The PDK used here is IHP SG13G2 with a modified .lib file: the timing, capacitance and power values were changed, while the .lef, .gds and wire RC files are unchanged. All results below are for the modified .lib, and differ from what the original PDK gives.

## src/rtl/pcounter_mc.sv

```systemverilog
// pcounter_mc: bank of NUM_CH programmable up/down/bounce counters
// sharing one CSR port with registered read data.
module pcounter_mc #(
  parameter int NUM_CH   = 4,
  parameter int WIDTH    = 10,
  parameter int DEF_MIN  = 10,
  parameter int DEF_MAX  = 100,
  parameter int DEF_STEP = 1,
  localparam int CH_W    = (NUM_CH > 1) ? $clog2(NUM_CH) : 1
) (
  input  logic                    clk,
  input  logic                    rst_n,
  input  logic                    cfg_enable,
  input  logic                    cfg_rd_wr,
  input  logic [CH_W+2:0]         cfg_addr,
  input  logic [WIDTH-1:0]        cfg_wdata,
  output logic [WIDTH-1:0]        cfg_rdata,
  output logic                    cfg_rvalid,
  input  logic [NUM_CH-1:0]       cnt_en_i,
  output logic [NUM_CH*WIDTH-1:0] counter_o,
  output logic [NUM_CH*2-1:0]     curr_state_o,
  output logic [NUM_CH-1:0]       wrap_o
);

  typedef enum logic [1:0] {
    M_UP   = 2'b00,
    M_DOWN = 2'b01,
    M_SUSP = 2'b10,
    M_BNC  = 2'b11
  } mode_e;

  mode_e            mode_q [NUM_CH];
  logic [WIDTH-1:0] min_q  [NUM_CH];
  logic [WIDTH-1:0] max_q  [NUM_CH];
  logic [WIDTH-1:0] step_q [NUM_CH];
  logic [WIDTH-1:0] cnt_q  [NUM_CH];
  logic [WIDTH-1:0] cnt_d  [NUM_CH];
  logic [NUM_CH-1:0] en_q, dir_q, dir_d;
  logic [NUM_CH-1:0] sticky_q, wrap_q;
  logic [NUM_CH-1:0] adv, hit, fire, wr_hit, err;
  logic [WIDTH-1:0]  rdata_q, rdata_d;
  logic              rvalid_q;

  logic [CH_W-1:0] ch_sel;
  logic [2:0]      reg_sel;
  logic            rd_acc;
  logic [WIDTH:0]  sum_v, lo_v;
  logic            above_v, below_v;

  assign ch_sel  = cfg_addr[CH_W+2:3];
  assign reg_sel = cfg_addr[2:0];
  assign rd_acc  = cfg_enable & cfg_rd_wr;

  // Per-channel next count, direction and wrap, plus write decode.
  always_comb begin
    sum_v   = '0;
    lo_v    = '0;
    above_v = 1'b0;
    below_v = 1'b0;
    for (int c = 0; c < NUM_CH; c++) begin
      cnt_d[c] = cnt_q[c];
      dir_d[c] = dir_q[c];
      hit[c]   = 1'b0;
      err[c]   = min_q[c] > max_q[c];
      sum_v    = {1'b0, cnt_q[c]} + {1'b0, step_q[c]};
      lo_v     = {1'b0, min_q[c]} + {1'b0, step_q[c]};
      above_v  = sum_v > {1'b0, max_q[c]};
      below_v  = {1'b0, cnt_q[c]} < lo_v;
      case (mode_q[c])
        M_UP: begin
          hit[c]   = above_v;
          cnt_d[c] = above_v ? min_q[c] : sum_v[WIDTH-1:0];
        end
        M_DOWN: begin
          hit[c]   = below_v;
          cnt_d[c] = below_v ? max_q[c] : cnt_q[c] - step_q[c];
        end
        M_BNC: begin
          if (!dir_q[c]) begin
            hit[c]   = above_v;
            cnt_d[c] = above_v ? max_q[c] : sum_v[WIDTH-1:0];
            dir_d[c] = above_v;
          end else begin
            hit[c]   = below_v;
            cnt_d[c] = below_v ? min_q[c] : cnt_q[c] - step_q[c];
            dir_d[c] = ~below_v;
          end
        end
        default: ;
      endcase
      wr_hit[c] = cfg_enable & ~cfg_rd_wr & (ch_sel == CH_W'(c));
      adv[c]    = en_q[c] & cnt_en_i[c] & (mode_q[c] != M_SUSP) &
                  (step_q[c] != '0) & ~err[c] &
                  ~(wr_hit[c] & (reg_sel == 3'd4));
      fire[c]   = adv[c] & hit[c];
    end
  end

  // Read data mux; unmapped registers and channels return zero.
  always_comb begin
    rdata_d = '0;
    for (int c = 0; c < NUM_CH; c++) begin
      if (ch_sel == CH_W'(c)) begin
        case (reg_sel)
          3'd0: rdata_d = {{(WIDTH-4){1'b0}}, dir_q[c], en_q[c], mode_q[c]};
          3'd1: rdata_d = min_q[c];
          3'd2: rdata_d = max_q[c];
          3'd3: rdata_d = step_q[c];
          3'd4: rdata_d = cnt_q[c];
          3'd5: rdata_d = {{(WIDTH-2){1'b0}}, err[c], sticky_q[c]};
          default: rdata_d = '0;
        endcase
      end
    end
  end

  // Channel state, CSR writes and registered read/wrap outputs.
  always_ff @(posedge clk or negedge rst_n) begin
    if (!rst_n) begin
      for (int c = 0; c < NUM_CH; c++) begin
        mode_q[c] <= M_UP;
        min_q[c]  <= WIDTH'(DEF_MIN);
        max_q[c]  <= WIDTH'(DEF_MAX);
        step_q[c] <= WIDTH'(DEF_STEP);
        cnt_q[c]  <= WIDTH'(DEF_MIN);
      end
      en_q     <= '1;
      dir_q    <= '0;
      sticky_q <= '0;
      wrap_q   <= '0;
      rdata_q  <= '0;
      rvalid_q <= 1'b0;
    end else begin
      rvalid_q <= rd_acc;
      if (rd_acc) rdata_q <= rdata_d;
      wrap_q <= fire;
      for (int c = 0; c < NUM_CH; c++) begin
        if (adv[c]) begin
          cnt_q[c] <= cnt_d[c];
          dir_q[c] <= dir_d[c];
        end
        if (fire[c]) sticky_q[c] <= 1'b1;
        else if (wr_hit[c] && reg_sel == 3'd5 && cfg_wdata[0])
          sticky_q[c] <= 1'b0;
        if (wr_hit[c]) begin
          case (reg_sel)
            3'd0: begin
              mode_q[c] <= mode_e'(cfg_wdata[1:0]);
              en_q[c]   <= cfg_wdata[2];
              dir_q[c]  <= 1'b0;
            end
            3'd1: min_q[c]  <= cfg_wdata;
            3'd2: max_q[c]  <= cfg_wdata;
            3'd3: step_q[c] <= cfg_wdata;
            3'd4: cnt_q[c]  <= cfg_wdata;
            default: ;
          endcase
        end
      end
    end
  end

  // Pack per-channel count and mode onto the flat output buses.
  always_comb begin
    counter_o    = '0;
    curr_state_o = '0;
    for (int c = 0; c < NUM_CH; c++) begin
      counter_o[c*WIDTH +: WIDTH] = cnt_q[c];
      curr_state_o[2*c +: 2]      = mode_q[c];
    end
  end

  assign cfg_rdata  = rdata_q;
  assign cfg_rvalid = rvalid_q;
  assign wrap_o     = wrap_q;

endmodule

```

## config.mk

```make
export PLATFORM = ihp-sg13g2
export DESIGN_NAME = pcounter_mc
export DESIGN_NICKNAME = d
export VERILOG_FILES = /design/src/rtl/pcounter_mc.sv
export SDC_FILE = /design/constraint.sdc
export NUM_CORES = 1
export LEC_CHECK = 0
export BUFFER_PORTS_ARGS = -buffer_cell sg13g2_buf_2
export CORE_MARGIN = 35
export CORE_UTILIZATION = 33
export CTS_CLUSTER_SIZE = 4
export DETAILED_ROUTE_END_ITERATION = 10
export LIB_FILES = /design/modified/sg13g2_stdcell_typ_1p20V_25C.lib
export PLACE_DENSITY_LB_ADDON = 0.1
export RECOVER_POWER = 100
export SETUP_SLACK_MARGIN = 0.3
export SYNTH_ARGS = -nofsm -noshare
export SYNTH_HDL_FRONTEND = slang
export SYNTH_SLANG_ARGS = --single-unit
```

## constraint.sdc

```tcl
create_clock -name clk -period 4.5 [get_ports clk]
set_input_delay 0.45 -clock clk [delete_from_list [all_inputs] [get_ports clk]]
set_output_delay 0.45 -clock clk [all_outputs]
set_load 0.01 [all_outputs]
```

## ihp-sg13g2_excerpts/config.mk

```make
# Excerpt of ihp-sg13g2/config.mk
# The design's config.mk overrides what is set with ?=.
export DONT_USE_CELLS += \
sg13g2_lgcp_1 \
sg13g2_sighold \
sg13g2_slgcp_1 \
sg13g2_dfrbp_2
export IO_PLACER_V ?= Metal2
export IO_PLACER_H ?= Metal3
export MIN_ROUTING_LAYER    ?= Metal2
export MAX_ROUTING_LAYER    ?= Metal5
```

## ihp-sg13g2_excerpts/tech.lef

```lef
# Excerpt of ihp-sg13g2/lef/sg13g2_tech.lef
LAYER Metal2
  TYPE ROUTING ;
  DIRECTION VERTICAL ;
  PITCH 0.48 ;
  WIDTH 0.20 ;
END Metal2
LAYER Metal3
  TYPE ROUTING ;
  DIRECTION HORIZONTAL ;
  PITCH 0.42 ;
  WIDTH 0.20 ;
END Metal3
LAYER Metal4
  TYPE ROUTING ;
  DIRECTION VERTICAL ;
  PITCH 0.48 ;
  WIDTH 0.20 ;
END Metal4
LAYER Metal5
  TYPE ROUTING ;
  DIRECTION HORIZONTAL ;
  PITCH 0.42 ;
  WIDTH 0.20 ;
END Metal5
# Excerpt of ihp-sg13g2/lef/sg13g2_stdcell.lef
SITE CoreSite
  CLASS CORE ;
  SIZE 0.48 BY 3.78 ;
END CoreSite
```

## ihp-sg13g2_excerpts/setRC.tcl

```tcl
# Excerpt of ihp-sg13g2/setRC.tcl
# Resistance in kohm and capacitance in pF, per um of wire. Final timing uses extracted values instead.
set_layer_rc -layer Metal2 -resistance 2.53519E-03 -capacitance 1.69121E-04
set_layer_rc -layer Metal3 -resistance 1.54329E-03 -capacitance 1.82832E-04
set_layer_rc -layer Metal4 -resistance 6.31424E-04 -capacitance 1.66454E-04
set_layer_rc -layer Metal5 -resistance 6.84051E-04 -capacitance 8.57431E-05
set_wire_rc -signal -resistance 2.07259E-03 -capacitance 1.73072E-04
set_wire_rc -clock -resistance 2.48603E-03 -capacitance 1.44812E-04
```

## ihp-sg13g2_excerpts/modified/cells.lib

```liberty
/* modified .lib (not the original values) */
/* An excerpt, not the whole library; the values are the modified ones that the flow read. Cells:
   for some kinds of gate, the type with the most total area after synthesis of run 1. Some cells of
   the worst setup path after synthesis of run 1 are included. Delay tables are given for some arcs
   of that path, cut to the rows and columns near its slews and loads. Of an arc's conditions, only
   those that set its delay on the path are kept. The other tables are samples, cut to their first
   index points. Everything else is left out. */
/* /design/modified/sg13g2_stdcell_typ_1p20V_25C.lib (modified) */
library (sg13g2_stdcell_typ_1p20V_25C) {
  delay_model : table_lookup;
  capacitive_load_unit (1,pf);
  leakage_power_unit : "1pW";
  time_unit : "1ns";
  voltage_unit : "1V";
  input_threshold_pct_fall : 50;
  input_threshold_pct_rise : 50;
  nom_voltage : 1.2;
  output_threshold_pct_fall : 50;
  output_threshold_pct_rise : 50;
  slew_lower_threshold_pct_fall : 20;
  slew_lower_threshold_pct_rise : 20;
  slew_upper_threshold_pct_fall : 80;
  slew_upper_threshold_pct_rise : 80;
  power_lut_template (POWER_7x7ds1) {
    variable_1 : input_transition_time;
    variable_2 : total_output_net_capacitance;
  }
  lu_table_template (TIMING_DELAY_7x7ds1) {
    variable_1 : input_net_transition;
    variable_2 : total_output_net_capacitance;
  }
  power_lut_template (passive_POWER_7x1ds1) {
    variable_1 : input_transition_time;
  }
  cell (sg13g2_a21o_2) {
    area : 14.5152;
    pin (X) {
      direction : "output";
      function : "((A1*A2)+B1)";
      timing () {
        related_pin : "A1";
        timing_sense : positive_unate;
        timing_type : combinational;
        when : "!B1";
        cell_rise (TIMING_DELAY_7x7ds1) {
          index_1 ("0.0966, 0.174, 0.3294");
          index_2 ("0.001, 0.0468");
          values ( \
            "0.10913, 0.177733", \
            "0.133126, 0.202991", \
            "0.168215, 0.241483" \
          );
        }
      }
    }
    pin (A1) {
      direction : "input";
      capacitance : 0.00313063;
      rise_capacitance : 0.00309381;
      fall_capacitance : 0.00316746;
    }
    pin (A2) {
      direction : "input";
      capacitance : 0.00312377;
      rise_capacitance : 0.00315301;
      fall_capacitance : 0.00309453;
    }
    pin (B1) {
      direction : "input";
      capacitance : 0.00296841;
      rise_capacitance : 0.00301889;
      fall_capacitance : 0.00291793;
    }
  }
  cell (sg13g2_a21oi_1) {
    area : 9.072;
    cell_leakage_power : 161.413;
    pin (Y) {
      direction : "output";
      function : "!((A1*A2)+B1)";
    }
    pin (A1) {
      direction : "input";
      capacitance : 0.00325503;
      rise_capacitance : 0.00322479;
      fall_capacitance : 0.00328527;
    }
    pin (A2) {
      direction : "input";
      capacitance : 0.00329345;
      rise_capacitance : 0.00334349;
      fall_capacitance : 0.00324341;
    }
    pin (B1) {
      direction : "input";
      capacitance : 0.00310855;
      rise_capacitance : 0.0031847;
      fall_capacitance : 0.00303241;
    }
  }
  cell (sg13g2_and2_1) {
    area : 9.072;
    cell_leakage_power : 138.986;
    pin (X) {
      direction : "output";
      function : "(A*B)";
    }
    pin (A) {
      direction : "input";
      capacitance : 0.00239001;
      rise_capacitance : 0.00239171;
      fall_capacitance : 0.0023883;
    }
    pin (B) {
      direction : "input";
      capacitance : 0.00238395;
      rise_capacitance : 0.00243413;
      fall_capacitance : 0.00233378;
    }
  }
  cell (sg13g2_and3_1) {
    area : 12.7008;
    pin (X) {
      direction : "output";
      function : "(A*B*C)";
      timing () {
        related_pin : "B";
        timing_sense : positive_unate;
        timing_type : combinational;
        cell_fall (TIMING_DELAY_7x7ds1) {
          index_1 ("0.0186, 0.0966");
          index_2 ("0.001, 0.0234");
          values ( \
            "0.0577788, 0.108504", \
            "0.0901982, 0.141845" \
          );
        }
      }
    }
    pin (A) {
      direction : "input";
      capacitance : 0.00238358;
      rise_capacitance : 0.00237688;
      fall_capacitance : 0.00239026;
    }
    pin (B) {
      direction : "input";
      capacitance : 0.00236355;
      rise_capacitance : 0.00240314;
      fall_capacitance : 0.00232395;
    }
    pin (C) {
      direction : "input";
      capacitance : 0.00237113;
      rise_capacitance : 0.00242201;
      fall_capacitance : 0.00232025;
    }
  }
  cell (sg13g2_buf_1) {
    area : 7.2576;
    cell_leakage_power : 105.904;
    pin (X) {
      direction : "output";
      function : "A";
      internal_power () {
        related_pin : "A";
        rise_power (POWER_7x7ds1) {
          index_1 ("0.0186, 0.0966, 0.174");
          index_2 ("0.001, 0.0234");
          values ( \
            "0.0068573, 0.0073493", \
            "0.00653166, 0.00693493", \
            "0.00657725, 0.00687308" \
          );
        }
      }
    }
    pin (A) {
      direction : "input";
      capacitance : 0.00301031;
      rise_capacitance : 0.00304933;
      fall_capacitance : 0.00297129;
    }
  }
  cell (sg13g2_buf_4) {
    area : 14.5152;
    pin (X) {
      direction : "output";
      function : "A";
      timing () {
        related_pin : "A";
        timing_sense : positive_unate;
        timing_type : combinational;
        cell_rise (TIMING_DELAY_7x7ds1) {
          index_1 ("0.0186, 0.0966");
          index_2 ("0.001, 0.0936");
          values ( \
            "0.0559815, 0.115713", \
            "0.088924, 0.14959" \
          );
        }
      }
    }
    pin (A) {
      direction : "input";
      capacitance : 0.00492386;
      rise_capacitance : 0.00513274;
      fall_capacitance : 0.004715;
    }
  }
  cell (sg13g2_dfrbpq_1) {
    area : 48.9888;
    cell_leakage_power : 474.78;
    pin (Q) {
      direction : "output";
      function : "IQ";
      timing () {
        related_pin : "CLK";
        timing_sense : non_unate;
        timing_type : rising_edge;
        cell_fall (TIMING_DELAY_7x7ds1) {
          index_1 ("0.0186, 0.0966");
          index_2 ("0.001, 0.0234");
          values ( \
            "0.131142, 0.17775", \
            "0.16311, 0.209825" \
          );
        }
      }
    }
    pin (CLK) {
      direction : "input";
      capacitance : 0.00390525;
      rise_capacitance : 0.00418678;
      fall_capacitance : 0.00357679;
      internal_power () {
        rise_power (passive_POWER_7x1ds1) {
          index_1 ("0.0186, 0.0966, 0.174");
          values ( \
            "0.0178958, 0.01727, 0.0173128" \
          );
        }
      }
    }
    pin (D) {
      direction : "input";
      capacitance : 0.00200166;
      rise_capacitance : 0.00198744;
      fall_capacitance : 0.00201591;
    }
    pin (RESET_B) {
      direction : "input";
      capacitance : 0.00717219;
      rise_capacitance : 0.00718619;
      fall_capacitance : 0.00716052;
    }
    ff (IQ,IQN) {
      clear : "RESET_B'";
      clocked_on : "CLK";
      next_state : "D";
    }
  }
  cell (sg13g2_inv_1) {
    area : 5.4432;
    cell_leakage_power : 61.1131;
    pin (Y) {
      direction : "output";
      function : "!(A)";
      timing () {
        related_pin : "A";
        timing_sense : negative_unate;
        timing_type : combinational;
        cell_rise (TIMING_DELAY_7x7ds1) {
          index_1 ("0.0186, 0.0966");
          index_2 ("0.001, 0.0234");
          values ( \
            "0.0129558, 0.053485", \
            "0.025095, 0.0802488" \
          );
        }
      }
    }
    pin (A) {
      direction : "input";
      capacitance : 0.00361299;
      rise_capacitance : 0.00367819;
      fall_capacitance : 0.00354779;
    }
  }
  cell (sg13g2_mux2_1) {
    area : 18.144;
    cell_leakage_power : 302.997;
    pin (X) {
      direction : "output";
      function : "(!S*A0)+(S*A1)";
      timing () {
        related_pin : "A0";
        timing_sense : positive_unate;
        timing_type : combinational;
        cell_rise (TIMING_DELAY_7x7ds1) {
          index_1 ("0.0186, 0.0966");
          index_2 ("0.001, 0.0234, 0.039");
          values ( \
            "0.0567666, 0.107509, 0.139404", \
            "0.0822841, 0.133266, 0.16523" \
          );
        }
      }
    }
    pin (A0) {
      direction : "input";
      capacitance : 0.00380935;
      rise_capacitance : 0.00386752;
      fall_capacitance : 0.00375117;
    }
    pin (A1) {
      direction : "input";
      capacitance : 0.00395192;
      rise_capacitance : 0.00400985;
      fall_capacitance : 0.00389398;
    }
    pin (S) {
      direction : "input";
      capacitance : 0.00691892;
      rise_capacitance : 0.00698233;
      fall_capacitance : 0.00685552;
    }
  }
  cell (sg13g2_nand2_1) {
    area : 7.2576;
    cell_leakage_power : 118.619;
    pin (Y) {
      direction : "output";
      function : "!(A*B)";
    }
    pin (A) {
      direction : "input";
      capacitance : 0.00334768;
      rise_capacitance : 0.00339606;
      fall_capacitance : 0.0032993;
    }
    pin (B) {
      direction : "input";
      capacitance : 0.00345462;
      rise_capacitance : 0.00359139;
      fall_capacitance : 0.00331783;
    }
  }
  cell (sg13g2_nand3b_1) {
    area : 12.7008;
    pin (Y) {
      direction : "output";
      function : "!(!A_N*B*C)";
      timing () {
        related_pin : "A_N";
        timing_sense : positive_unate;
        timing_type : combinational;
        cell_fall (TIMING_DELAY_7x7ds1) {
          index_1 ("0.0186, 0.0966, 0.174");
          index_2 ("0.001, 0.0234");
          values ( \
            "0.0472118, 0.132715", \
            "0.0667796, 0.152295", \
            "0.0788218, 0.164383" \
          );
        }
      }
    }
    pin (A_N) {
      direction : "input";
      capacitance : 0.00257817;
      rise_capacitance : 0.00261292;
      fall_capacitance : 0.0025434;
    }
    pin (B) {
      direction : "input";
      capacitance : 0.00344878;
      rise_capacitance : 0.0035714;
      fall_capacitance : 0.00332616;
    }
    pin (C) {
      direction : "input";
      capacitance : 0.00346821;
      rise_capacitance : 0.00360893;
      fall_capacitance : 0.00332749;
    }
  }
  cell (sg13g2_nor2_1) {
    area : 7.2576;
    cell_leakage_power : 119.41;
    pin (Y) {
      direction : "output";
      function : "!(A+B)";
    }
    pin (A) {
      direction : "input";
      capacitance : 0.00304068;
      rise_capacitance : 0.00301218;
      fall_capacitance : 0.00306918;
    }
    pin (B) {
      direction : "input";
      capacitance : 0.00291906;
      rise_capacitance : 0.00299277;
      fall_capacitance : 0.00284534;
    }
  }
  cell (sg13g2_nor3_1) {
    area : 9.072;
    pin (Y) {
      direction : "output";
      function : "!(A+B+C)";
      timing () {
        related_pin : "C";
        timing_sense : negative_unate;
        timing_type : combinational;
        cell_rise (TIMING_DELAY_7x7ds1) {
          index_1 ("0.0186, 0.0966, 0.174");
          index_2 ("0.001, 0.0234");
          values ( \
            "0.0373796, 0.174014", \
            "0.054351, 0.194018", \
            "0.0655504, 0.21464" \
          );
        }
      }
    }
    pin (A) {
      direction : "input";
      capacitance : 0.00301098;
      rise_capacitance : 0.00297013;
      fall_capacitance : 0.00305182;
    }
    pin (B) {
      direction : "input";
      capacitance : 0.00302226;
      rise_capacitance : 0.00301265;
      fall_capacitance : 0.00303188;
    }
    pin (C) {
      direction : "input";
      capacitance : 0.00289876;
      rise_capacitance : 0.00297618;
      fall_capacitance : 0.00282134;
    }
  }
  cell (sg13g2_o21ai_1) {
    area : 9.072;
    cell_leakage_power : 111.443;
    pin (Y) {
      direction : "output";
      function : "!((A1+A2)*B1)";
      timing () {
        related_pin : "B1";
        timing_sense : negative_unate;
        timing_type : combinational;
        when : "(!A1 * A2)";
        cell_fall (TIMING_DELAY_7x7ds1) {
          index_1 ("0.0186, 0.0966");
          index_2 ("0.001, 0.0234, 0.039");
          values ( \
            "0.0170982, 0.0702358, 0.106224", \
            "0.0287385, 0.0923468, 0.128876" \
          );
        }
      }
      internal_power () {
        related_pin : "B1";
        rise_power (POWER_7x7ds1) {
          index_1 ("0.0186, 0.0966, 0.174");
          index_2 ("0.001, 0.0234, 0.039");
          values ( \
            "0.00186423, 0.00242956, 0.00242117", \
            "0.00169541, 0.00216974, 0.00221264", \
            "0.00185863, 0.00201051, 0.0021606" \
          );
        }
      }
    }
    pin (A1) {
      direction : "input";
      capacitance : 0.003911;
      rise_capacitance : 0.00401845;
      fall_capacitance : 0.00380355;
    }
    pin (A2) {
      direction : "input";
      capacitance : 0.0038751;
      rise_capacitance : 0.00409195;
      fall_capacitance : 0.00365825;
    }
    pin (B1) {
      direction : "input";
      capacitance : 0.00372317;
      rise_capacitance : 0.00382756;
      fall_capacitance : 0.00361878;
    }
  }
  cell (sg13g2_or2_1) {
    area : 9.072;
    cell_leakage_power : 165.449;
    pin (X) {
      direction : "output";
      function : "(A+B)";
      timing () {
        related_pin : "A";
        timing_sense : positive_unate;
        timing_type : combinational;
        cell_rise (TIMING_DELAY_7x7ds1) {
          index_1 ("0.0186, 0.0966, 0.174");
          index_2 ("0.001, 0.0234, 0.039");
          values ( \
            "0.0310017, 0.0672876, 0.0911757", \
            "0.0514417, 0.0880154, 0.111933", \
            "0.0646234, 0.101675, 0.12557" \
          );
        }
      }
    }
    pin (A) {
      direction : "input";
      capacitance : 0.00244406;
      rise_capacitance : 0.00243471;
      fall_capacitance : 0.00245341;
    }
    pin (B) {
      direction : "input";
      capacitance : 0.00227415;
      rise_capacitance : 0.00232547;
      fall_capacitance : 0.00222282;
    }
  }
  cell (sg13g2_xnor2_1) {
    area : 14.5152;
    cell_leakage_power : 181.133;
    pin (Y) {
      direction : "output";
      function : "!(A^B)";
      timing () {
        related_pin : "A";
        timing_sense : non_unate;
        timing_type : combinational;
        cell_fall (TIMING_DELAY_7x7ds1) {
          index_1 ("0.0186, 0.0966");
          index_2 ("0.001, 0.0234");
          values ( \
            "0.0295512, 0.0876601", \
            "0.0470655, 0.110125" \
          );
        }
      }
    }
    pin (A) {
      direction : "input";
      capacitance : 0.00607153;
      rise_capacitance : 0.00610738;
      fall_capacitance : 0.00603569;
    }
    pin (B) {
      direction : "input";
      capacitance : 0.00549537;
      rise_capacitance : 0.00551838;
      fall_capacitance : 0.00547237;
    }
  }
}
```

The following results are with the modified .lib, not the original.
Word-level counts from Yosys, hierarchy flattened
Index checks and enable logic that the tools add are counted.

word-level totals
  register bits after elaboration = 195
  latch bits = 0
  memory bits (writable) = 0
  bits in read-only memories = 0
  input port bits = 23
  output and inout port bits = 63
  word-level logic and storage cells = 241
  memories kept = 0

cells by class
  add/subtract/negate cells = 12
  $mul = 0
  divide/modulo/power cells = 0
  order comparisons = 12
  equality and inequality tests = 20
  shift-type cells = 0
  muxes and demuxes = 80
  bitwise operators = 47
  reduce and logical (&&, ||, !) cells = 38

operator list
  cell                number
  $mux 10             36
  $pmux 10 s6         4
  $pmux 10 s3         4
  $add 10x10->11      8
  $gt 11x10->1        4
  $lt 10x11->1        4
  $gt 10x10->1        4
  $reduce_bool 10->1  4
  $sub 10x10->10      4
  $and 1x1->1         34
  $mux 1              32
  $reduce_and 2->1    16
  $not 1->1           13
  $eq 2x2->1 const B  6
  $pmux 1 s3          4
  $eq 2x1->1 const B  5
  $logic_not 2->1     5
  $logic_and 1x1->1   8
  $ne 2x2->1 const B  4
  $reduce_bool 2->1   4
  $eq 3x2->1 const B  2
  $eq 3x3->1 const B  2
  $eq 3x1->1 const B  1
  $logic_not 3->1     1

Depth between registers and ports, before layout
Gate-level depths: netlist of run 1.

  word-level depth = 9
  depth in mapped cells = 21
  gate-level depth less buffers = 15

Worst setup path before layout of run 1
OpenSTA, ideal clock, no wires.

  path type = flip-flop to flip-flop
  from = reg step_q[0] (netlist bit)
  to = reg cnt_q (netlist bit counter_o[32])
  arrival = 1887 ps
  setup slack = 2497 ps
  cell stages (with the launch flop) = 21
  buffers on the path = 5
  clock period less this slack = 2003 ps
  cell sequence = dfrbpq_1 -> buf_16 -> nand3b_1 -> and3_1 -> buf_1 -> nor3_1 -> buf_4 -> xnor2_1 -> a221oi_1 -> a21o_2 -> o21ai_1 -> a221oi_1 -> nor2_1 -> a221oi_1 -> a21o_2 -> a22oi_1 -> buf_4 -> o21ai_1 -> buf_4 -> a22oi_1 -> a221oi_1

on the way
  word-level cells in the longest chain between the ends = 8
  elaborated cells on any way between the ends = 18
  those cells by class = 3 x add/sub; 2 x order compare; 9 x mux; 3 x bitwise; 1 x reduce/logical

ends and longest elaborated chain
  element                                       line    text
  start: declaration                            35      logic [WIDTH-1:0] step_q [NUM_CH];
  start signal: indexed assignment              124     step_q[c] <= WIDTH'(DEF_STEP);
  start signal: indexed assignment              154     3'd3: step_q[c] <= cfg_wdata;
  $add 10x10->11 (on tied branches)             65, 66
  $gt 11x10->1 or $lt 10x11->1 (tied branches)  67, 68
  $mux 10 (on tied branches)                    81, 85
  $mux 10                                       79      if (!dir_q[c]) begin
  $pmux 10 s3                                   69      case (mode_q[c])
  $mux 10 (*)                                   138     if (adv[c]) begin
  $mux 10                                       146     case (reg_sel)
  $mux 10 (*)                                   145     if (wr_hit[c]) begin
  end signal: indexed assignment                125     cnt_q[c] <= WIDTH'(DEF_MIN);
  end signal: indexed assignment                139     cnt_q[c] <= cnt_d[c];
  end signal: indexed assignment                155     3'd4: cnt_q[c] <= cfg_wdata;
  end: declaration                              36      logic [WIDTH-1:0] cnt_q [NUM_CH];

Every way passes the cells marked *; elsewhere a longest branch is shown, timed or not.
A chain may end at the register's enable or synchronous reset.

Worst setup path in the final report of run 1
  from = reg min_q[2] (netlist bit)
  to = reg cnt_q (netlist bit counter_o[32])

on the way
  word-level cells in the longest chain between the ends = 8
  elaborated cells on any way between the ends = 14
  those cells by class = 1 x add/sub; 2 x order compare; 8 x mux; 3 x bitwise

ends and longest elaborated chain
  element                           line  text
  start: declaration                33    logic [WIDTH-1:0] min_q [NUM_CH];
  start signal: indexed assignment  122   min_q[c] <= WIDTH'(DEF_MIN);
  start signal: indexed assignment  152   3'd1: min_q[c] <= cfg_wdata;
  $add 10x10->11                    66    lo_v = {1'b0, min_q[c]} + {1'b0, step_q[c]};
  $lt 10x11->1                      68    below_v = {1'b0, cnt_q[c]} < lo_v;
  $mux 10                           85    cnt_d[c] = below_v ? min_q[c] : cnt_q[c] - step_q[c];
  $mux 10                           79
  $pmux 10 s3                       69
  $mux 10 (*)                       138
  $mux 10                           146
  $mux 10 (*)                       145

Marked as above.

Use of the excerpt's cells after synthesis of run 1
instances and area
  cell type         number  area of all instances (um^2)
  dfrbpq_1          195     9552.8
  o21ai_1           313     2839.5
  buf_1             279     2024.9
  nand2_1           273     1981.3
  a21oi_1           186     1687.4
  nor2_1            206     1495.1
  xnor2_1           101     1466.0
  mux2_1            67      1215.6
  inv_1             155     843.7
  nor3_1            69      626.0
  and2_1            44      399.2
  or2_1             43      390.1
  nand3b_1          17      215.9
  and3_1            15      190.5
  buf_4             9       130.6
  a21o_2            3       43.5
  other types (19)  735     8681.7
  all cells         2710    33783.9

Slew, load and delay along the worst setup path after synthesis of run 1
OpenSTA, ideal clock, no wires.

launch
  path type = flip-flop to flip-flop
  clock arrival at the launching flip-flop = 0.0000 ns

arcs
  cell type  timing arc  edge in and out  input transition (ns)  fanout  output load (pF)  cell delay (ns)
  dfrbpq_1   CLK to Q    rise to fall     0.0000                 1       0.0223            0.1678
  buf_16     A to X      fall to fall     0.0642                 10      0.0325            0.0715
  nand3b_1   A_N to Y    fall to fall     0.0186                 3       0.0080            0.0740
  and3_1     B to X      fall to fall     0.0577                 1       0.0030            0.0785
  buf_1      A to X      fall to fall     0.0200                 3       0.0087            0.0572
  nor3_1     C to Y      fall to rise     0.0292                 1       0.0051            0.0650
  buf_4      A to X      rise to rise     0.0710                 7       0.0316            0.0981
  xnor2_1    A to Y      rise to fall     0.0394                 1       0.0032            0.0400
  a221oi_1   B1 to Y     fall to rise     0.0253                 2       0.0072            0.1353
  a21o_2     A2 to X     rise to rise     0.1406                 1       0.0038            0.1263
  o21ai_1    B1 to Y     rise to fall     0.0256                 1       0.0032            0.0234
  a221oi_1   B2 to Y     fall to rise     0.0251                 3       0.0086            0.1563
  nor2_1     A to Y      rise to fall     0.1547                 1       0.0032            0.0485
  a221oi_1   B2 to Y     fall to rise     0.0313                 3       0.0094            0.1646
  a21o_2     A1 to X     rise to rise     0.1634                 2       0.0067            0.1385
  a22oi_1    A2 to Y     rise to fall     0.0323                 1       0.0047            0.0613
  buf_4      A to X      fall to fall     0.0537                 8       0.0304            0.0789
  o21ai_1    A1 to Y     fall to rise     0.0306                 1       0.0051            0.0562
  buf_4      A to X      rise to rise     0.0493                 6       0.0196            0.0811
  a22oi_1    A2 to Y     rise to fall     0.0300                 1       0.0032            0.0547
  a221oi_1   B2 to Y     fall to rise     0.0412                 1       0.0020            0.1096

at the end point
  arrival = 1.8867 ns
  required time = 4.3838 ns
  setup slack = 2.4972 ns

The following results are with the modified .lib, not the original.
==> results of run 1 <==
worst paths after layout:
path | from | endpoint | slack, ps | depth (start not counted)
setup / recovery | min_q[2]$_DFFE_PN0P_ | counter_o[32]$_DFF_PN0_ | 1860 | 15
hold / removal | cfg_rdata[3]$_DFFE_PN0P_ | cfg_rdata[3]$_DFFE_PN0P_ | 220 | 2
setup reg to reg | min_q[2]$_DFFE_PN0P_ | counter_o[32]$_DFF_PN0_ | 1860 | 15
hold reg to reg | cfg_rdata[3]$_DFFE_PN0P_ | cfg_rdata[3]$_DFFE_PN0P_ | 220 | 2
max in group asynchronous | rst_n | min_q[15]$_DFFE_PN0P_ | 2810 | 6
min in group asynchronous | rst_n | max_q[4]$_DFFE_PN0P_ | 600 | 2
power groups by stage:
stage	sequential [W]	clock, W	combinational [W]
after CTS	0.00510	0.00278	0.00559
final	0.00510	0.00277	0.00555
after global routing	0.00515	0.00286	0.00608
after detailed placement	0.00512	0	0.00556
after floorplan	0.00480	0	0.00462
after global placement	0.00512	0	0.00554
cell usage in the layout, fill, tap and decap left out, drive strengths merged, types with 73 or more instances in the layout:
cell / instances
buf: 356
o21ai: 313
nand2: 273
nor2: 206
dfrbpq: 195
a21oi: 188
inv: 160
a22oi: 150
nand3: 106
xnor2: 101
a221oi: 91
a21o: 73
state kept, by name, summed over array words and instances, names as in the netlist:
name,flops
sticky_q,4
wrap_o,4
cfg_rdata,10
curr_state_o,8
step_q,40
counter_o,40
dir_q,4
cfg_rvalid,1
max_q,40
en_q,4
min_q,40
worst max-delay path, stage by stage (launching register included):
cell and delay (ps):
dfrbpq_1 250, nand2_1 60, and3_1 110, nor3_1 300
xnor2_1 90, a221oi_1 170, a21o_2 140, o21ai_1 30
a221oi_1 260, nor2_1 60, a221oi_1 220, a21o_2 160
a22oi_1 190, o21ai_1 240, a22oi_1 120, a221oi_1 130
area by class of cell:
| class | instances | area (um^2) | area share |
|---|---|---|---|
| clock buffer | 49 | 2220 | 0.0624 |
| clock inverter | 3 | 16.3 | 0.000459 |
| inverter | 157 | 856 | 0.0240 |
| multi-input combinational | 2023 | 20700 | 0.581 |
| sequential | 195 | 9550 | 0.268 |
| timing repair buffer | 307 | 2260 | 0.0634 |
routing by layer:
layer   wire, um  up-vias
Metal2     49100     9576
Metal5        47        -
Metal4      4760        8
Metal3     51900      683
Metal1         -     9594
cells by family (layout without fill, tap and decap cells):
logic type | count (synthesis) | after routing
and+or+nand+nor | 965 | 965
AOI/OAI and AO/OA | 815 | 815
buffers and inverters | 492 | 516
DFF | 195 | 195
xor gates and xnor gates | 164 | 164
muxes | 79 | 79
through the flow:
step | std cells | hold slack (ps) | area (um^2)
global placement | 2682 | 214 | 33500
detailed placement | 2682 | 216 | 33500
finish | 2734 | 216 | 35600
global route | 2734 | 230 | 35600
floorplan | 2710 | 208 | 33800
CTS | 2734 | 220 | 35800
==> out/qor.txt, run 1 <==
Largest family of logic cells by synthesized area: compound AO/OA/AOI/OAI gates
Io pins: 86
Critical Path End Type: flip-flop
Run status: finished, violations left
Post-synthesis xor/xnor area fraction: 0.0705
Synth-to-Final Area Change: 5.40%
Leakage: 7200 nW
Setup TNS: 0 ps
Area contributors post-synth: dfrbpq_1 (28%), o21ai_1 (8.4%), buf_1 (6.0%), nand2_1 (5.9%), a21oi_1 (5.0%)
Yosys top cell by area: dfrbpq_1
Top FF cell, synth: dfrbpq_1
FF+latch count, synth: 195
CP Max Fanout: 8
GR Metal2 Demand/Resource: 0.195
Die area: 0.152 mm^2
DP Worst Slack: 1910 ps
Gr usage total: 0.0878
YS warnings: 1
Top-area cell type share of the netlist area: 0.283
Global-route wire length before repair: 153000 um
IO buf count: 85
Vias per inst: 7.26
Die height: 390 um
Initial Util: 0.337
Core Area: 0.100 mm^2
Fmax achieved: 379 MHz
H-Tree Level Count: 5
Clock share of power: 0.207
CTS Root Cell: buf_16
Crit Path Class: flip-flop to flip-flop
Share of cells above drive strength 1: 0.0260
Row count: 83
Clock-pin slew on the worst setup and hold paths: 20 ps
Busiest grt layer: Metal2
WL final: 106000 um
Post-synthesis cell area: 0.0338 mm^2
Vias in the first global route: 19378
CTS max path bufs: 3
Total gr overflow: 0
Final antenna-violating net count: 0
Slew Viols, Final: 0
Final WS setup: 1860 ps
RePlAce Congestion: 0.526
Period minus WS final: 2640 ps
Comb pwr share: 0.414
Layout Nets: 2756
Failing checks: fanout limit
Sequential Power Share: 0.380
RSZ-0062 raised after global routing: no
Vias: 19861
GR Layer Usage Metal3: 0.156
Clock skew: 11.3 ps
Syn Nets: 2733
Die W: 390 um
Max Cap Viol: 0
Top-count cell post-synth: o21ai_1
Simple-Gate Fraction of Synth Area: 0.243
Tapcell count: 0
Final HPWL DP: 84700 um
Initial drt markers: 1370
Drc violations: 0
Register area share after synthesis: 0.283
CTS tree: done
Cells after synthesis: 2710
Setup violators final: 0
Initial antenna violation count: 1
Final hold vios: 0
Final Util: 0.355
CP startpoint kind: flip-flop
P_int: 0.00897 W
Max-fanout violation count: 1
Number of fill cells: 6716
Worst Hold Class: flip-flop to flip-flop
Arrival time worst endpoint: 2780 ps
Net Sw Power: 0.00444 W
Cell Pwr Density: 377 mW/mm^2
DRT Pass-1 Iters: 5
Num CTS Buffers: 49
DR WL/cell: 38.7 um
Measured slew at the worst slew-check pin: 657 ps
Worst-Skew Late Latency: 270 ps
Post-synth top cells: o21ai_1 (313), buf_1 (279), nand2_1 (273)
VDD IR-drop max: 0.0128 V
CTS sink count: 195
Metal4 usage: 0.00310
Mean Syn Cell Area: 12.5 um^2
Ant diodes: 0
Overall Power: 0.0134 W
Post-synthesis mux area share: 0.0495
Largest net degree at the start of global routing: 17
Complex-gate fraction of the synthesized area: 0.250
Post-CTS Setup Bufs: 0
Req. time, crit path: 4640 ps
Relative slew slack: 0.738
Post-cts hold buffer count: 0
Period utilization: 0.586
Sw Ratio: 0.331
Cell variety after synth: 35
# resized after CTS: 0
Note: power is estimated with default switching activity, not from simulation.
==> run 2: changes to the inputs <==
- clock period: 4.5 -> 2.7 ns (I/O delays scaled with it)
The following results are with the modified .lib, not the original.
==> run 2 against run 1 <==
Compared with the run above: combinational power is 70% higher; maximum frequency increased by 12%; largest power group unchanged; worst hold slack got worse by 57 ps; the run still ends with fanout limit unresolved; utilization is 0.30 points higher; sequential power rose by 67%; clock skew up 3.6 ps; worst setup slack lost 1500 ps; critical path depth did not move; register-to-register slack lost 1500 ps; die area unchanged.
==> out/qor.txt, run 2 (same netlist as run 1, synthesis figures left out) <==
Post-route cell area: 0.0359 mm^2 (was 0.0356 mm^2)
Period utilization: 0.868 (was 0.586)
Max-fanout violation count: 1 (unchanged)
CP Max Fanout: 8 (unchanged)
DRT Pass-1 Iters: 5 (unchanged)
Placed cell area: 0.0336 mm^2 (was 0.0335 mm^2)
Most used cell, CP: a21o_1 (was a221oi_1)
CTS tree: done (unchanged)
RSZ-0062 raised after global routing: no (unchanged)
DP Worst Slack: 270 ps (was 1910 ps)
Die W: 390 um (unchanged)
IO buf count: 85 (unchanged)
Max Cap Viol: 0 (unchanged)
Crit path buf inv count: 1 (was 0)
Failing checks: fanout limit (unchanged)
Measured slew at the worst slew-check pin: 582 ps (was 657 ps)
WL final: 108000 um (was 106000 um)
Final WS setup: 355 ps (was 1860 ps)
Row count: 83 (unchanged)
Vias: 19940 (was 19861)
Crit-path leading delay family: compound AO/OA/AOI/OAI gates (unchanged)
Footprint of the multi-input gates: 0.0207 mm^2 (about the same)
Worst Hold Class: primary input to flip-flop (was flip-flop to flip-flop)
Most frequent cells in the layout: buf_1 (324), o21ai_1 (313), nand2_1 (273) (was o21ai_1 (313), buf_1 (290), nand2_1 (273))
Die area: 0.152 mm^2 (unchanged)
Global-route wire length before repair: 155000 um (was 153000 um)
Initial drt markers: 1214 (was 1370)
Register area: 0.00955 mm^2 (unchanged)
Gr usage total: 0.0897 (was 0.0878)
Most common cell after layout, fill and taps aside: buf_1 (was o21ai_1)
Vias in the first global route: 19688 (was 19378)
Initial Util: 0.337 (unchanged)
Req. time, crit path: 2840 ps (was 4640 ps)
Clock skew: 15.0 ps (was 11.3 ps)
Slew Viols, Final: 0 (unchanged)
Initial antenna violation count: 0 (was 1)
Drc violations: 0 (unchanged)
Final HPWL DP: 86000 um (was 84700 um)
Layout Nets: 2794 (was 2756)
DR WL/cell: 38.8 um (was 38.7 um)
Post-cts hold buffer count: 0 (unchanged)
RePlAce Congestion: 0.518 (was 0.526)
CP startpoint kind: flip-flop (unchanged)
CTS max path bufs: 3 (unchanged)
Ant diodes: 0 (unchanged)
Share of cells above drive strength 1: 0.0281 (was 0.0260)
GR Layer Usage Metal3: 0.161 (was 0.156)
Worst-Skew Late Latency: 270 ps (about the same)
Clock-pin slew on the worst setup and hold paths: 20 ps (about the same)
Worst-path cell chain: nor2b_1, o21ai_1, a21o_1, a21o_1, nand3_1, a21o_1, a22oi_1, a221oi_1, a221oi_1, a21o_1, and4_1, buf_1, a22oi_1, mux2_1, a22oi_1 (was nand2_1, and3_1, nor3_1, xnor2_1, a221oi_1, a21o_2, o21ai_1, a221oi_1, nor2_1, a221oi_1, a21o_2, a22oi_1, o21ai_1, a22oi_1, a221oi_1)
Tapcell count: 0 (unchanged)
CTS sink count: 195 (unchanged)
Metal4 usage: 0.00329 (was 0.00310)
Final antenna-violating net count: 0 (unchanged)
Num CTS Buffers: 49 (unchanged)
Fmax achieved: 426 MHz (was 379 MHz)
Die height: 390 um (unchanged)
Critical Path End Type: flip-flop (unchanged)
Core Area: 0.100 mm^2 (unchanged)
Relative slew slack: 0.768 (was 0.738)
Number of fill cells: 6766 (was 6716)
Arrival time worst endpoint: 2480 ps (was 2780 ps)
Synth-to-Final Area Change: 6.28% (was 5.40%)
GR Metal2 Demand/Resource: 0.198 (was 0.195)
CTS Root Cell: buf_16 (unchanged)
H-Tree Level Count: 5 (unchanged)
Cell Pwr Density: 628 mW/mm^2 (was 377 mW/mm^2)
VDD IR-drop max: 0.0201 V (was 0.0128 V)
Final hold vios: 0 (unchanged)
Crit Path Class: flip-flop to flip-flop (unchanged)
Setup violators final: 0 (unchanged)
Leakage: 7140 nW (was 7200 nW)
Total gr overflow: 0 (unchanged)
Io pins: 86 (unchanged)
Crit-path max cell delay: 260 ps (was 300 ps)
Vias per inst: 7.19 (was 7.26)
Setup TNS: 0 ps (unchanged)
Largest net degree at the start of global routing: 17 (unchanged)
Run status: finished, violations left (unchanged)
Slowest cell on the critical path: and4_1 (was nor3_1)
Busiest grt layer: Metal2 (unchanged)
Period minus WS final: 2340 ps (was 2640 ps)
## run 2: cell types whose count changed in the layout (fill, tap and decap cells not counted)
cell     change
buf_1       +34
a21oi_1      -1
a21oi_2      +1
nor3_1       -1
and2_1       -1
and2_2       +1
buf_2        +4
nor3_2       +1
## run 2: worst paths after layout
path / start / end / slack (ps) / cells past startpoint
max in group asynchronous: rst_n / step_q[22]$_DFFE_PN0P_ / 1530 / 4
worst min register to register: cfg_rdata[1]$_DFFE_PN0P_ / cfg_rdata[1]$_DFFE_PN0P_ / 220 / 2
min in group asynchronous: rst_n / max_q[5]$_DFFE_PN1P_ / 310 / 1
worst max register to register: step_q[30]$_DFFE_PN1P_ / counter_o[2]$_DFF_PN0_ / 360 / 15
worst max-delay path: step_q[30]$_DFFE_PN1P_ / counter_o[2]$_DFF_PN0_ / 360 / 15
worst min-delay path: cfg_wdata[1] / min_q[11]$_DFFE_PN1P_ / 160 / 2
## run 2: metrics by stage
stage / hold slack [ps] / util / total power (W) / std cells
after floorplan: 208 / - / 0.0157 / 2710
after detailed placement: 216 / 0.335 / 0.0178 / 2697
after global placement: 216 / 0.335 / 0.0178 / 2697
after CTS: 92.2 / 0.358 / 0.0225 / 2750
final: 159 / 0.358 / 0.0225 / 2772
after global routing: 107 / 0.358 / 0.0236 / 2772
## run 2: report_power, final
part | switching, W | total (W) | internal (W)
Combinational | 0.00529 | 0.00943 | 0.00414
Clock | 0.00144 | 0.00462 | 0.00317
Sequential | 0.000755 | 0.00850 | 0.00774
Total | 0.00749 | 0.0225 | 0.0150
## run 2: timing repair
item                       CTS  global route
gates cloned                 0             0
setup endpoints to repair    3            42
pin swaps                    1            17
resized for setup            0             6
setup buffers                1            22
## run 2: metal layers
layer	up-vias	wire [um]
Metal3	650	52900
Metal1	9685	-
Metal4	35	4830
Metal5	-	255
Metal2	9570	49600
## run 2: layout make-up
cell class / instances / share of cell area
clock buffers: 49 / 0.0619
clock inverters: 3 / 0.000455
inverters: 157 / 0.0238
multi-input cells: 2023 / 0.577
flip-flops and latches: 195 / 0.266
repair buffers: 345 / 0.0708
==> run 3: changes to the inputs <==
- ABC_AREA: not set -> 1
- SKIP_LAST_GASP: not set -> 1
The following results are with the modified .lib, not the original.
==> run 3 against run 2 <==
Compared with the run above: highest routed layer unchanged; global-route usage decreased by 0.46 points; utilization decreased by 1.4 points; synthesized area decreased by 4.1%; routed wire length decreased by 8.9%; the run still ends with fanout limit unresolved.
==> out/qor.txt, run 3 <==
CTS tree: done (unchanged)
Tapcell count: 0 (unchanged)
Top-count cell post-synth: nand2_1 (was o21ai_1)
Relative slew slack: 0.808 (was 0.768)
Area contributors post-synth: dfrbpq_1 (29%), nand2_1 (18%), o21ai_1 (9.5%), nand3_1 (6.2%), nor2_1 (5.3%) (was dfrbpq_1 (28%), o21ai_1 (8.4%), buf_1 (6.0%), nand2_1 (5.9%), a21oi_1 (5.0%))
Post-cts hold buffer count: 0 (unchanged)
Worst Hold Class: primary input to flip-flop (unchanged)
CTS Root Cell: buf_16 (unchanged)
Ant diodes: 0 (unchanged)
Row count: 82 (was 83)
Slew Viols, Final: 0 (unchanged)
Post-synth top cells: nand2_1 (788), o21ai_1 (339), inv_1 (287) (was o21ai_1 (313), buf_1 (279), nand2_1 (273))
DR WL/cell: 34.2 um (was 38.8 um)
Initial Util: 0.334 (was 0.337)
WHS Endpoint: counter_o[24]$_DFF_PN0_ (was min_q[11]$_DFFE_PN1P_)
Num CTS Buffers: 49 (unchanged)
Cells after synthesis: 2820 (was 2710)
Vias: 18454 (was 19940)
Metal4 WL: 3300 um (was 4830 um)
Post-CTS Setup Bufs: 0 (was 1)
CTS max path bufs: 3 (unchanged)
Worst-Skew Late Latency: 270 ps (about the same)
Crit Path Class: flip-flop to flip-flop (unchanged)
Initial antenna violation count: 0 (unchanged)
Top FF cell, synth: dfrbpq_1 (unchanged)
Drc violations: 0 (unchanged)
Arrival time worst endpoint: 2300 ps (was 2480 ps)
Syn Nets: 2843 (was 2733)
Hold path startpoint: cfg_wdata[4] (was cfg_wdata[1])
Period minus WS final: 2140 ps (was 2340 ps)
Fmax achieved: 468 MHz (was 426 MHz)
H-Tree Level Count: 5 (unchanged)
YS warnings: 1 (unchanged)
Max Cap Viol: 0 (unchanged)
Number of fill cells: 6666 (was 6766)
Final antenna-violating net count: 0 (unchanged)
Cell Pwr Density: 585 mW/mm^2 (was 628 mW/mm^2)
Most common cell after layout, fill and taps aside: nand2_1 (was buf_1)
Hold Path Depth: 3 (was 2)
Critical Path End Type: flip-flop (unchanged)
Wire length on Metal3: 47100 um (was 52900 um)
Reg2reg setup slack: 560 ps (was 360 ps)
Largest net degree at the start of global routing: 17 (unchanged)
CTS sink count: 195 (unchanged)
Most frequent cells in the layout: nand2_1 (807), o21ai_1 (339), inv_1 (292) (was buf_1 (324), o21ai_1 (313), nand2_1 (273))
Measured slew at the worst slew-check pin: 483 ps (was 582 ps)
Final HPWL DP: 78700 um (was 86000 um)
Leakage: 7040 nW (was 7140 nW)
CP startpoint kind: flip-flop (unchanged)
Top-area cell type share of the netlist area: 0.295 (was 0.283)
Worst setup path start: step_q[31]$_DFFE_PN0P_ (was step_q[30]$_DFFE_PN1P_)
CP Max Fanout: 8 (unchanged)
RSZ-0062 raised after global routing: no (unchanged)
Setup violators final: 0 (unchanged)
Layout Nets: 2892 (was 2794)
Die W: 383 um (was 390 um)
# resized after CTS: 0 (unchanged)
Synth-to-Final Area Change: 3.02% (was 6.28%)
WL final: 98000 um (was 108000 um)
Run status: finished, violations left (unchanged)
Cell variety after synth: 37 (was 35)
Reg-to-reg startpoint: step_q[31]$_DFFE_PN0P_ (was step_q[30]$_DFFE_PN1P_)
VDD IR-drop max: 0.0174 V (was 0.0201 V)
Post-synthesis cell area: 0.0324 mm^2 (was 0.0338 mm^2)
Initial drt markers: 1085 (was 1214)
Setup TNS: 0 ps (unchanged)
Yosys top cell by area: dfrbpq_1 (unchanged)
Vias in the first global route: 18129 (was 19688)
Die area: 0.147 mm^2 (was 0.152 mm^2)
FF-to-FF path depth: 21 (was 15)
Die height: 383 um (was 390 um)
Clock skew: 16.8 ps (was 15.0 ps)
Io pins: 86 (unchanged)
Clock-pin slew on the worst setup and hold paths: 20 ps (about the same)
Share of cells above drive strength 1: 0.0634 (was 0.0281)
Mean Syn Cell Area: 11.5 um^2 (was 12.5 um^2)
Max-fanout violation count: 1 (unchanged)
IO buf count: 85 (unchanged)
Register area share after synthesis: 0.295 (was 0.283)
Minimum hold slack: 159 ps (about the same)
Period utilization: 0.792 (was 0.868)
Total gr overflow: 0 (unchanged)
Failing checks: fanout limit (unchanged)
Vias per inst: 6.43 (was 7.19)
Reg2reg end: sticky_q[0]$_DFFE_PN0P_ (was counter_o[2]$_DFF_PN0_)
FF+latch count, synth: 195 (unchanged)
Gr usage total: 0.0851 (was 0.0897)
Req. time, crit path: 2860 ps (was 2840 ps)
Core Area: 0.0970 mm^2 (was 0.100 mm^2)
RePlAce Congestion: 0.511 (was 0.518)
Global-route wire length before repair: 142000 um (was 155000 um)
Final hold vios: 0 (unchanged)
DRT Metal2 WL: 47500 um (was 49600 um)
DRT Pass-1 Iters: 5 (unchanged)
-- run 3: cell types whose count changed in the layout (fill, tap and decap cells not counted), moves of 33 or more --
cell | before | now
a21oi_1 | 187 | 38
and2_1 | 43 | 4
nand2_1 | 273 | 807
inv_1 | 159 | 292
nor3_1 | 68 | 29
xor2_1 | 63 | 30
a21o_1 | 70 | 4
mux2_1 | 67 | 1
a22oi_1 | 150 | 51
buf_1 | 324 | 197
nand2_2 | 0 | 57
nand3_1 | 106 | 222
nor2_1 | 206 | 244
a221oi_1 | 91 | 21
-- run 3: stage by stage --
step / total power (W) / cell area, um^2 / setup slack [ps] / util / cells
3_5_place_dp: 0.0151 / 31400 / 820 / 0.324 / 2818
5_1_grt: 0.0205 / 33400 / 373 / 0.344 / 2870
6_report: 0.0195 / 33400 / 562 / 0.344 / 2870
2_1_floorplan: 0.0139 / 32400 / 1360 / - / 2820
3_3_place_gp: 0.0151 / 31400 / 816 / 0.324 / 2818
4_1_cts: 0.0197 / 33700 / 812 / 0.347 / 2870
-- run 3: metal layers --
metal   global-route usage  share of wire  vias up
Metal4             0.00185          0.034       15
Metal3               0.150           0.48      503
Metal5                   0         0.0013        -
Metal1                   -              -     9188
Metal2               0.191           0.48     8748
-- run 3: worst max path at each step --
stage,end,slack (ps)
after floorplan,counter_o[6]$_DFF_PN0_,1360
after global placement,counter_o[1]$_DFF_PN1_,820
after detailed placement,counter_o[1]$_DFF_PN1_,820
after CTS,sticky_q[0]$_DFFE_PN0P_,810
after global routing,sticky_q[0]$_DFFE_PN0P_,370
final,sticky_q[0]$_DFFE_PN0P_,560
-- run 3: cell families (layout without fill, tap and decap cells) --
kind of cell / Yosys count / count (layout) / synth area share
buffers and inverters: 522 / 572 / 0.137
AOI/OAI and AO/OA: 453 / 453 / 0.134
xor gates and xnor gates: 99 / 99 / 0.0443
and+or+nand+nor: 1550 / 1550 / 0.389
DFF: 195 / 195 / 0.295
muxes: 1 / 1 / 0.000560
-- run 3: final cells by class --
cell class,count,area (um^2),share of cell area
clock buffer,49,2220,0.0666
clock inverter,3,16.3,0.000489
inverter,303,1720,0.0514
multi-input combinational,2103,18300,0.547
sequential,195,9550,0.286
timing repair buffer,217,1610,0.0482
-- run 3: worst max-delay path, stage by stage (launching register included) --
cell and delay (ps):
dfrbpq_1 220, buf_1 140, nor2_1 40, o21ai_1 90, nand2_2 40, nand2_2 20
nand2_1 40, nand3_1 60, nand3_1 90, nand3_1 60, nand3_1 90, nand3_1 50
nand2_1 60, xnor2_1 60, nor2_2 20, nor2_1 260, nand2_1 220, buf_1 190
nand2_1 40, nand2_1 80, o21ai_1 120, nand2_1 40
-- run 3: report_power, final --
group	switching, W	internal [W]
logic	0.00390	0.00259
clock network	0.00144	0.00317
registers	0.000748	0.00769
